`src/rtl/pipe_hazard_ctrl.sv`:
```
// Central stall/flush controller for the 5-stage 16-bit pipeline.
// Produces pipeline-register write enables and NOP-insert flushes, freezes
// the pipe across multi-cycle memory accesses (with timeout), and latches halt.
module pipe_hazard_ctrl #(
  parameter bit          FORWARDING  = 1'b1,
  parameter int unsigned MEM_TIMEOUT = 64
) (
  input  logic        Clk,
  input  logic        Rst,
  input  logic [2:0]  DecRs,
  input  logic [2:0]  DecRt,
  input  logic        DecUseRs,
  input  logic        DecUseRt,
  input  logic [2:0]  D2ERd,
  input  logic        D2ERegWrite,
  input  logic        D2EMemRead,
  input  logic [2:0]  E2MRd,
  input  logic        E2MRegWrite,
  input  logic        BranchTaken,
  input  logic        MemReq,
  input  logic        MemDone,
  input  logic        HaltIn,
  output logic        PCWrite,
  output logic        F2DWrite,
  output logic        F2DFlush,
  output logic        D2EWrite,
  output logic        D2EFlush,
  output logic        E2MWrite,
  output logic        M2WWrite,
  output logic        Halted,
  output logic        MemErr,
  output logic [15:0] StallCount
);

  typedef enum logic [1:0] {S_RUN, S_MEM_WAIT, S_HALT} state_e;

  localparam logic [7:0] TIMEOUT = 8'(MEM_TIMEOUT);

  state_e      state_q, state_d;
  logic [7:0]  wcnt_q, wcnt_d;
  logic        memerr_q, memerr_d;
  logic [15:0] stall_q;

  logic freeze, match_d2e, match_e2m, data_stall;

  // Source-operand compare against a destination; register 0 is not special.
  function automatic logic src_match(input logic [2:0] rd);
    return (DecUseRs && (DecRs == rd)) || (DecUseRt && (DecRt == rd));
  endfunction

  // Hazard detection: with forwarding only a load in execute forces a bubble.
  always_comb begin
    freeze    = MemReq && !MemDone;
    match_d2e = D2ERegWrite && src_match(D2ERd);
    match_e2m = E2MRegWrite && src_match(E2MRd);
    if (FORWARDING) data_stall = D2EMemRead && match_d2e;
    else            data_stall = match_d2e || match_e2m;
  end

  // Next state and enables; priority halt > freeze > branch > stall > normal.
  always_comb begin
    state_d  = state_q;
    wcnt_d   = wcnt_q;
    memerr_d = memerr_q;
    PCWrite  = 1'b0;
    F2DWrite = 1'b0;
    F2DFlush = 1'b0;
    D2EWrite = 1'b0;
    D2EFlush = 1'b0;
    E2MWrite = 1'b0;
    M2WWrite = 1'b0;
    if (Rst && state_q != S_HALT) begin
      if (freeze) begin
        if (state_q == S_RUN) begin
          state_d = S_MEM_WAIT;
          wcnt_d  = 8'd1;
        end else if (wcnt_q == TIMEOUT) begin
          state_d  = S_HALT;
          memerr_d = 1'b1;
        end else begin
          wcnt_d = wcnt_q + 8'd1;
        end
      end else begin
        // Access completed (or none pending): pipe moves this same cycle.
        state_d = (state_q == S_RUN && HaltIn) ? S_HALT : S_RUN;
        wcnt_d  = 8'd0;
        E2MWrite = 1'b1;
        M2WWrite = 1'b1;
        D2EWrite = 1'b1;
        if (BranchTaken) begin
          PCWrite  = 1'b1;
          F2DWrite = 1'b1;
          F2DFlush = 1'b1;
          D2EFlush = 1'b1;
        end else if (data_stall) begin
          D2EFlush = 1'b1;
        end else begin
          PCWrite  = 1'b1;
          F2DWrite = 1'b1;
        end
      end
    end
  end

  // State, wait counter and sticky error registers.
  always_ff @(posedge Clk or negedge Rst) begin
    if (!Rst) begin
      state_q  <= S_RUN;
      wcnt_q   <= 8'd0;
      memerr_q <= 1'b0;
    end else begin
      state_q  <= state_d;
      wcnt_q   <= wcnt_d;
      memerr_q <= memerr_d;
    end
  end

  // Saturating count of cycles where the PC was held outside of halt.
  always_ff @(posedge Clk or negedge Rst) begin
    if (!Rst)                                                   stall_q <= 16'd0;
    else if (state_q != S_HALT && !PCWrite && stall_q != 16'hFFFF) stall_q <= stall_q + 16'd1;
  end

  assign Halted     = (state_q == S_HALT);
  assign MemErr     = memerr_q;
  assign StallCount = stall_q;

endmodule
```
`config.mk`:
```
export PLATFORM = asap7
export DESIGN_NAME = pipe_hazard_ctrl
export DESIGN_NICKNAME = d
export VERILOG_FILES = /design/src/rtl/pipe_hazard_ctrl.sv
export SDC_FILE = /design/constraint.sdc
export NUM_CORES = 1
export LEC_CHECK = 0
export BUFFER_PORTS_ARGS = -buffer_cell BUFx2_ASAP7_75t_R
export CORE_UTILIZATION = 48
export CORNER = WC
export CTS_CLUSTER_DIAMETER = 40
export DETAILED_ROUTE_END_ITERATION = 7
export PLACE_DENSITY = 0.74
export RECOVER_POWER = 25
export SLEW_MARGIN = 10
export SYNTH_ARGS = -nofsm -noshare
export SYNTH_HDL_FRONTEND = slang
export SYNTH_SLANG_ARGS = --single-unit
export TNS_END_PERCENT = 50
```
`constraint.sdc`:
```
# times in ps, capacitances in fF
create_clock -name Clk -period 1015 [get_ports Clk]
set_clock_uncertainty 20 [all_clocks]
set_input_delay 0 -clock Clk [delete_from_list [all_inputs] [get_ports Clk]]
set_output_delay 0 -clock Clk [all_outputs]
set_load 1 [all_outputs]
```
; Word-level counts from Yosys, hierarchy flattened
; Index checks and enable logic that the tools add are counted.
[classes]
reduce_logical = 16
muxes = 20
bitwise_logic = 1
add_sub_neg = 2
n_eq_ne = 8
[ops]
columns = op, n
row1 = 8-bit 2-to-1 mux, 3
row2 = "16-bit by 1-bit adder with 16-bit output, second input constant", 1
row3 = "16-bit inequality test, second input constant", 1
row4 = 1-bit 2-to-1 mux, 13
row5 = 1-bit logical AND, 9
row6 = "8-bit by 1-bit adder with 8-bit output, second input constant", 1
row7 = "8-bit by 7-bit equality test with 1-bit output, second input constant", 1
row8 = 2-bit 2-to-1 mux, 4
row9 = 3-bit equality test, 2
row10 = 2-bit AND reduction, 2
row11 = 4-bit AND reduction, 1
row12 = "3-bit by 1-bit inequality test with 1-bit output, second input constant", 1
row13 = "3-bit inequality test, second input constant", 1
row14 = "2-bit equality test, second input constant", 1
row15 = 1-bit zero test, 2
row16 = 2-bit zero test, 1
row17 = "2-bit inequality test, second input constant", 1
row18 = 1-bit logical OR, 1
row19 = 1-bit inverter, 1
[totals]
inputBits = 23
reg_bits = 27
output_inout_bits = 25

; Longest topological paths before layout
; Gate-level depths: netlist (run 1).
[logic_depth]
word_depth = 12
mapped_depth = 7
depth_no_buf = 7

; Least setup slack after synthesis (run 1)
; OpenSTA, ideal clock, no wires.
[synth_timing]
path_kind = register -> register
startpoint = register stall_q[2], in the netlist StallCount[2]
endpoint = register stall_q[1], in the netlist StallCount[1]
t_arrival_ps = 457.3
path_buffers = 1
slack_ps = 498.3
required_ps = 955.6
stages_incl_launch_ff = 8
synth_period_minus_slack_ps = 516.7
cell_sequence = DFFASRHQNx1 > OR5x1 > OR5x1 > OR4x1 > OA21x2 > BUFx6f > AND3x2 > XNOR2x1
[synth_via]
elab_chain_cells = 2
[synth_rtl]
columns = element, line_no
row1 = start: declaration, 42  ; logic [15:0] stall_q;
row2 = start signal: assignment, 121  ; else if (state_q != S_HALT && !PCWrite && stall_q != 16'hFFFF) stall_q <= stall_q + 16'd1;
row3 = 16-bit inequality test, 121
row4 = 1-bit logical AND, 121
; Every way passes these cells.
; A chain may end at the register's enable or synchronous reset.

; Worst setup path in the final report (run 1)
[layout_timing]
startpoint = register stall_q[2], in the netlist StallCount[2]
endpoint = register stall_q[11], in the netlist StallCount[11]
[layout_via]
elab_chain_cells = 2
elab_cells_between_ends = 3
[layout_rtl]
columns = element
row1 = branches (longest 2 deep; another with 16-bit by 1-bit adder with 16-bit output)
; Several ways; the timed one is not identified.

==> run metrics, run 1 <==
pre-CTS setup slack=471 ps; vias in the first global route=1726; post-layout min period=556 ps; Sequential Power Share=50.6%; synth unique cells=27; vias post-DR=1802; post-synth top area share=41.6%; synth top area cells=DFFASRHQNx1 (42%), XNOR2x2 (6.5%), XNOR2x1 (5.7%), AO21x1 (5.0%), INVx1 (4.8%); Port Buffers=43; WL final=442 µm; Die ar.=83.9 µm²; critical path class=register to register; largest area contributor in the netlist=DFFASRHQNx1; crit-path max FO=14; Fin Setup TNS=0 ps; share of layout cells above drive strength 1=41.1%; clk slew on worst S/H paths=68 ps; setup ws final=459 ps; diode count=0; Clock Tree Buf Depth=2; R2R Path Start=StallCount[2]$_DFFE_PN0P_; Die Ht=9.16 µm; Fill cells=309; Syn Area/Cell=0.140 µm²; Psw=28.1 µW; latest clock arrival within the worst-skew pair=75 ps; post-cts resize count=0; Final period util=54.8%; commonest non-fill, non-tap cell in the layout=BUFx2; core footprint=50.0 µm²; first-pass GRT wire length=748 µm; slew margin rel.=43.7%; worst vdd ir=547 µV; Worst Max-Slew Pin Slew=180 ps; Post-CTS Setup Bufs=0; CP Launch Point=StallCount[2]$_DFFE_PN0P_; post-DR wirelength/cell=1.43 µm; Hold Crit Class=input port to register; combinational share of power=36.4%; initial core utilization=49.2%; Yosys reg bits=27; sequential share of the synthesized area=41.6%; largest net degree at the start of global routing=28; CTS tree=done; total of max-cap violations=0; Nets=282; final hold vios=0; status=complete, no violations; grt ovf=0; vias per cell=5.81; Top Ports=48; number of CTS-inserted buffers=3; Cell Pwr Density=2530 nW/µm²; Site Rows=26; critical path startpoint category=register; Setup Viol. Count Final=0; WP data arrival=588 ps; GPL Wtd Cong=0.518; DR pass1 iterations=4; remaining antenna violation count=0; Critical Path RT=1046 ps; Area Growth Syn to Fin=26.8%; Synthesis Warnings=1; H-tree Lvls=1; clock share of power=13.0%; Final Max Slew Viols=0; clk sinks=27; leakage power=0.322 µW; Max Freq=1.80 GHz; sw frac=35.6%; hold path start=D2ERegWrite; CTS Hold Bufs=17; global router's overall resource usage=6.75%; Syn Inst Count=176; Pint=50.5 µW; Root Driver=BUFx2; mapped cell area=24.6 µm²; HPWL after DPL=334 µm; 1st-iter DRT viols=33; Critical Path End Type=register; total power=79.0 µW; # DRC=0; Horiz. Die Dim=9.16 µm; RSZ-0062 raised after global routing=no; most frequent cells in the layout=BUFx2 (64), DFFASRHQNx1 (27), TIEHIx1 (27), INVx1 (27), AO21x1 (14)
==> flip-flops by register name (all words and copies together), names as in the netlist <==
signal and cells:
wcnt_q 8, state_q 2, MemErr 1, StallCount 16
==> stage by stage <==
stage / hold WS [ps] / cell area (µm²) / utilization (%) / instances
final: 12.8 / 31.2 / 62.4 / 310
after global routing: 11.3 / 31.2 / 62.4 / 310
after detailed placement: 26.7 / 29.7 / 59.3 / 289
after floorplan: -48.2 / 25.7 / - / 202
after global placement: 25.5 / 29.7 / 59.3 / 289
after CTS: 11.4 / 31.2 / 62.4 / 310
==> per-layer routing <==
metal  track usage [%]  vias up  wire, µm
M7                   0        -         0
M6                   0        0         0
M5                2.75        0        16
M4                3.35       19        52
M3                12.4      101       206
M2                14.8      964       166
M1                   -      718         -
==> area by class of cell <==
cell class	instances	area, µm²	share of cell area [%]
clock buffers	4	0.292	0.935
inverters	28	1.24	3.97
tie cells	27	1.18	3.79
multi-input cells	112	12.4	39.6
flip-flops and latches	27	10.2	32.8
repair buffers	60	4.37	14.0
well taps	52	1.52	4.86
==> critical path, cell delays in order, from the launching register on <==
cell	delay, ps
DFFASRHQNx1	127
OR5x1	89
OR5x1	93
OR4x1	62
OA21x2	53
AND4x2	45
XNOR2x2	42
==> final timing paths <==
| path | to | slack, ps | cells past startpoint |
|---|---|---|---|
| worst max-delay path | StallCount[11]$_DFFE_PN0P_ | 459 | 6 |
| worst min-delay path | StallCount[14]$_DFFE_PN0P_ | 13 | 5 |
| worst max register to register | StallCount[11]$_DFFE_PN0P_ | 459 | 6 |
| worst min register to register | StallCount[15]$_DFFE_PN0P_ | 65 | 1 |
| max in group asynchronous | StallCount[6]$_DFFE_PN0P_ | 897 | 5 |
| min in group asynchronous | wcnt_q[6]$_DFFE_PN0P_ | 27 | 5 |
==> power by group through the flow <==
stage                     Sequential (µW)  Clock (µW)  Combinational (µW)
after floorplan                      38.6           0                21.7
after global placement               40.7           0                28.0
after detailed placement             40.7           0                28.3
after CTS                            40.0        10.4                29.0
after global routing                 40.7        11.2                30.5
final                                40.0        10.2                28.8
==> logic make-up after synthesis <==
family	after synthesis	share of synthesized area [%]
AND/OR/NAND/NOR	53	20.9
AO/OA/AOI/OAI	41	17.1
buffers and inverters	36	8.00
flip-flops	27	41.6
XOR/XNOR	18	12.2
other	1	0.178
==> Yosys cell counts, drive strengths merged <==
cell type  number
AND2            1
AND3            9
AND4            9
AND5            1
AO21           14
AOI21           5
BUF             8
DFFASRHQN      27
INV            28
NAND2           5
NOR2            6
OA21           11
OA211           1
OAI21          10
OR2             6
OR3            10
OR4             2
OR5             4
TIEHI           1
XNOR2          18
Note: power is estimated with default switching activity, not from simulation.
==> run 2, diff against run 1 <==
- clock period: 1015 -> 560 ps (I/O delays scaled with it)
==> run metrics, run 2 (synthesized netlist as in run 1, its figures left out) <==
status=complete, no violations; M2 Usage GRT=15.1% (+0.30 points); slew margin rel.=53.6% (+9.9 points); final cell count without fillers=316 (+1.9%); worst vdd ir=1110 µV (+100%); first-pass GRT wire length=774 µm (+3.5%); GRT Max-Usage Layer=M2; Worst Max-Slew Pin Slew=149 ps (-31.6 ps); HPWL after DPL=343 µm (+2.5%); Setup Viol. Count Final=0 (unchanged); Port Buffers=43 (unchanged); M3 global-route usage=13.4% (+1.1 points); Clock Tree Buf Depth=2 (unchanged); placed cell count=295 (+2.1%); latest clock arrival within the worst-skew pair=77 ps (+2 ps); initial core utilization=49.2% (unchanged); Post-CTS Setup Bufs=0 (unchanged); R2R Path End=StallCount[11]$_DFFE_PN0P_; WL final=458 µm (+3.6%); Area Growth Syn to Fin=28.6%; GPL Wtd Cong=0.520 (+0.35%); global router's overall resource usage=6.96% (+0.20 points); Worst R2R Setup Slack=19 ps (-439 ps); vias per cell=5.82 (+0.17%); # DRC=0 (unchanged); number of CTS-inserted buffers=3 (unchanged); Critical Path End Type=register; remaining antenna violation count=0 (unchanged); Top Ports=48 (unchanged); post-cts resize count=0 (unchanged); Die ar.=83.9 µm² (unchanged); crit-path max FO=14 (unchanged); vias post-DR=1840 (+2.1%); total power=147 µW (+87%); largest net degree at the start of global routing=23 (-18%); critical path startpoint category=register; Nets=288 (+2.1%); Critical Path RT=593 ps (-454 ps); core footprint=50.0 µm² (unchanged); share of layout cells above drive strength 1=42.4% (+1.3 points); most frequent cells in the layout=BUFx2 (70), DFFASRHQNx1 (27), TIEHIx1 (27), INVx1 (27), AO21x1 (14); M4 usage=2.97% (-0.38 points); CTS tree=done; Root Driver=BUFx2; Max Freq=1.85 GHz (+2.9%); Fin Setup TNS=0 ps (unchanged); H-tree Lvls=1 (unchanged); 1st-iter DRT viols=43 (+30%); post-layout min period=541 ps (-15.7 ps); Hold Crit Class=input port to asynchronous set/reset pin; total of max-cap violations=0 (unchanged); DR pass1 iterations=2 (-2); Cell Pwr Density=4660 nW/µm² (+84%); Horiz. Die Dim=9.16 µm (unchanged); clk sinks=27 (unchanged); Die Ht=9.16 µm (unchanged); commonest non-fill, non-tap cell in the layout=BUFx2; reg2reg path depth=6 (unchanged); clk slew on worst S/H paths=72 ps (+4 ps); Final Max Slew Viols=0 (unchanged); final hold vios=0 (unchanged); Final period util=96.5% (+42 points); critical path class=register to register; WP data arrival=574 ps (-14 ps); vias in the first global route=1808 (+4.8%); R2R Path Start=StallCount[4]$_DFFE_PN0P_; Largest register FFs=16 (unchanged); diode count=0 (unchanged); RSZ-0062 raised after global routing=no; grt ovf=0 (unchanged); leakage power=0.330 µW (+2.2%); post-DR wirelength/cell=1.45 µm (+1.7%); Site Rows=26 (unchanged)
## run 2: worst max path at each step
stage	start	slack, ps	endpoint	depth (start not counted)
4_1_cts	StallCount[0]$_DFFE_PN0P_	22	StallCount[11]$_DFFE_PN0P_	6
5_1_grt	StallCount[0]$_DFFE_PN0P_	7	StallCount[11]$_DFFE_PN0P_	6
2_1_floorplan	StallCount[2]$_DFFE_PN0P_	43	StallCount[1]$_DFFE_PN0P_	7
3_3_place_gp	StallCount[0]$_DFFE_PN0P_	38	StallCount[11]$_DFFE_PN0P_	6
6_report	StallCount[4]$_DFFE_PN0P_	19	StallCount[11]$_DFFE_PN0P_	6
3_5_place_dp	StallCount[0]$_DFFE_PN0P_	33	StallCount[13]$_DFFE_PN0P_	6
## run 2: final cells by class
cell class                      instances  area [µm²]
Clock buffer                            4       0.292
Fill cell                             300        18.4
Inverter                               28        1.24
Multi-Input combinational cell        112        12.4
Sequential cell                        27        10.2
Tap cell                               52        1.52
Tie cell                               27        1.18
Timing Repair Buffer                   66        4.81
## run 2: stage by stage
stage	hold slack, ps	instance area, µm²	worst slack [ps]	util (%)
2_1_floorplan	-48.2	25.7	43.3	-
3_3_place_gp	46.0	30.1	37.9	60.2
3_5_place_dp	45.6	30.1	33.2	60.2
4_1_cts	6.92	31.6	21.7	63.2
5_1_grt	10.5	31.6	7.09	63.2
6_report	5.87	31.6	19.4	63.2
## run 2: metal layers
layer	part of all wire, %	wire [µm]	vias to the layer above
M7	0	0	-
M6	0	0	0
M5	3.5	16	0
M4	11	52	19
M3	47	214	105
M2	38	174	990
M1	-	-	726
## run 2: report_power, final
group	leakage, µW	internal, µW	switching (µW)	total (µW)
clock network	0.00377	5.70	13.4	19.1
registers	0.0693	56.6	12.8	69.5
logic	0.256	32.2	26.3	58.8
total	0.330	94.6	52.5	147
## run 2: worst max-delay path, stage by stage (launching register included)
cell         delay [ps]
DFFASRHQNx1         111
OR5x1                88
OR5x1                92
OR4x1                62
OA21x2               53
AND4x2               46
XNOR2x2              42
## run 2: what timing repair did
action                     4_1_cts  5_1_grt
hold buffers                    17        0
setup endpoints to repair        0        0
hold endpoints to repair        35        0
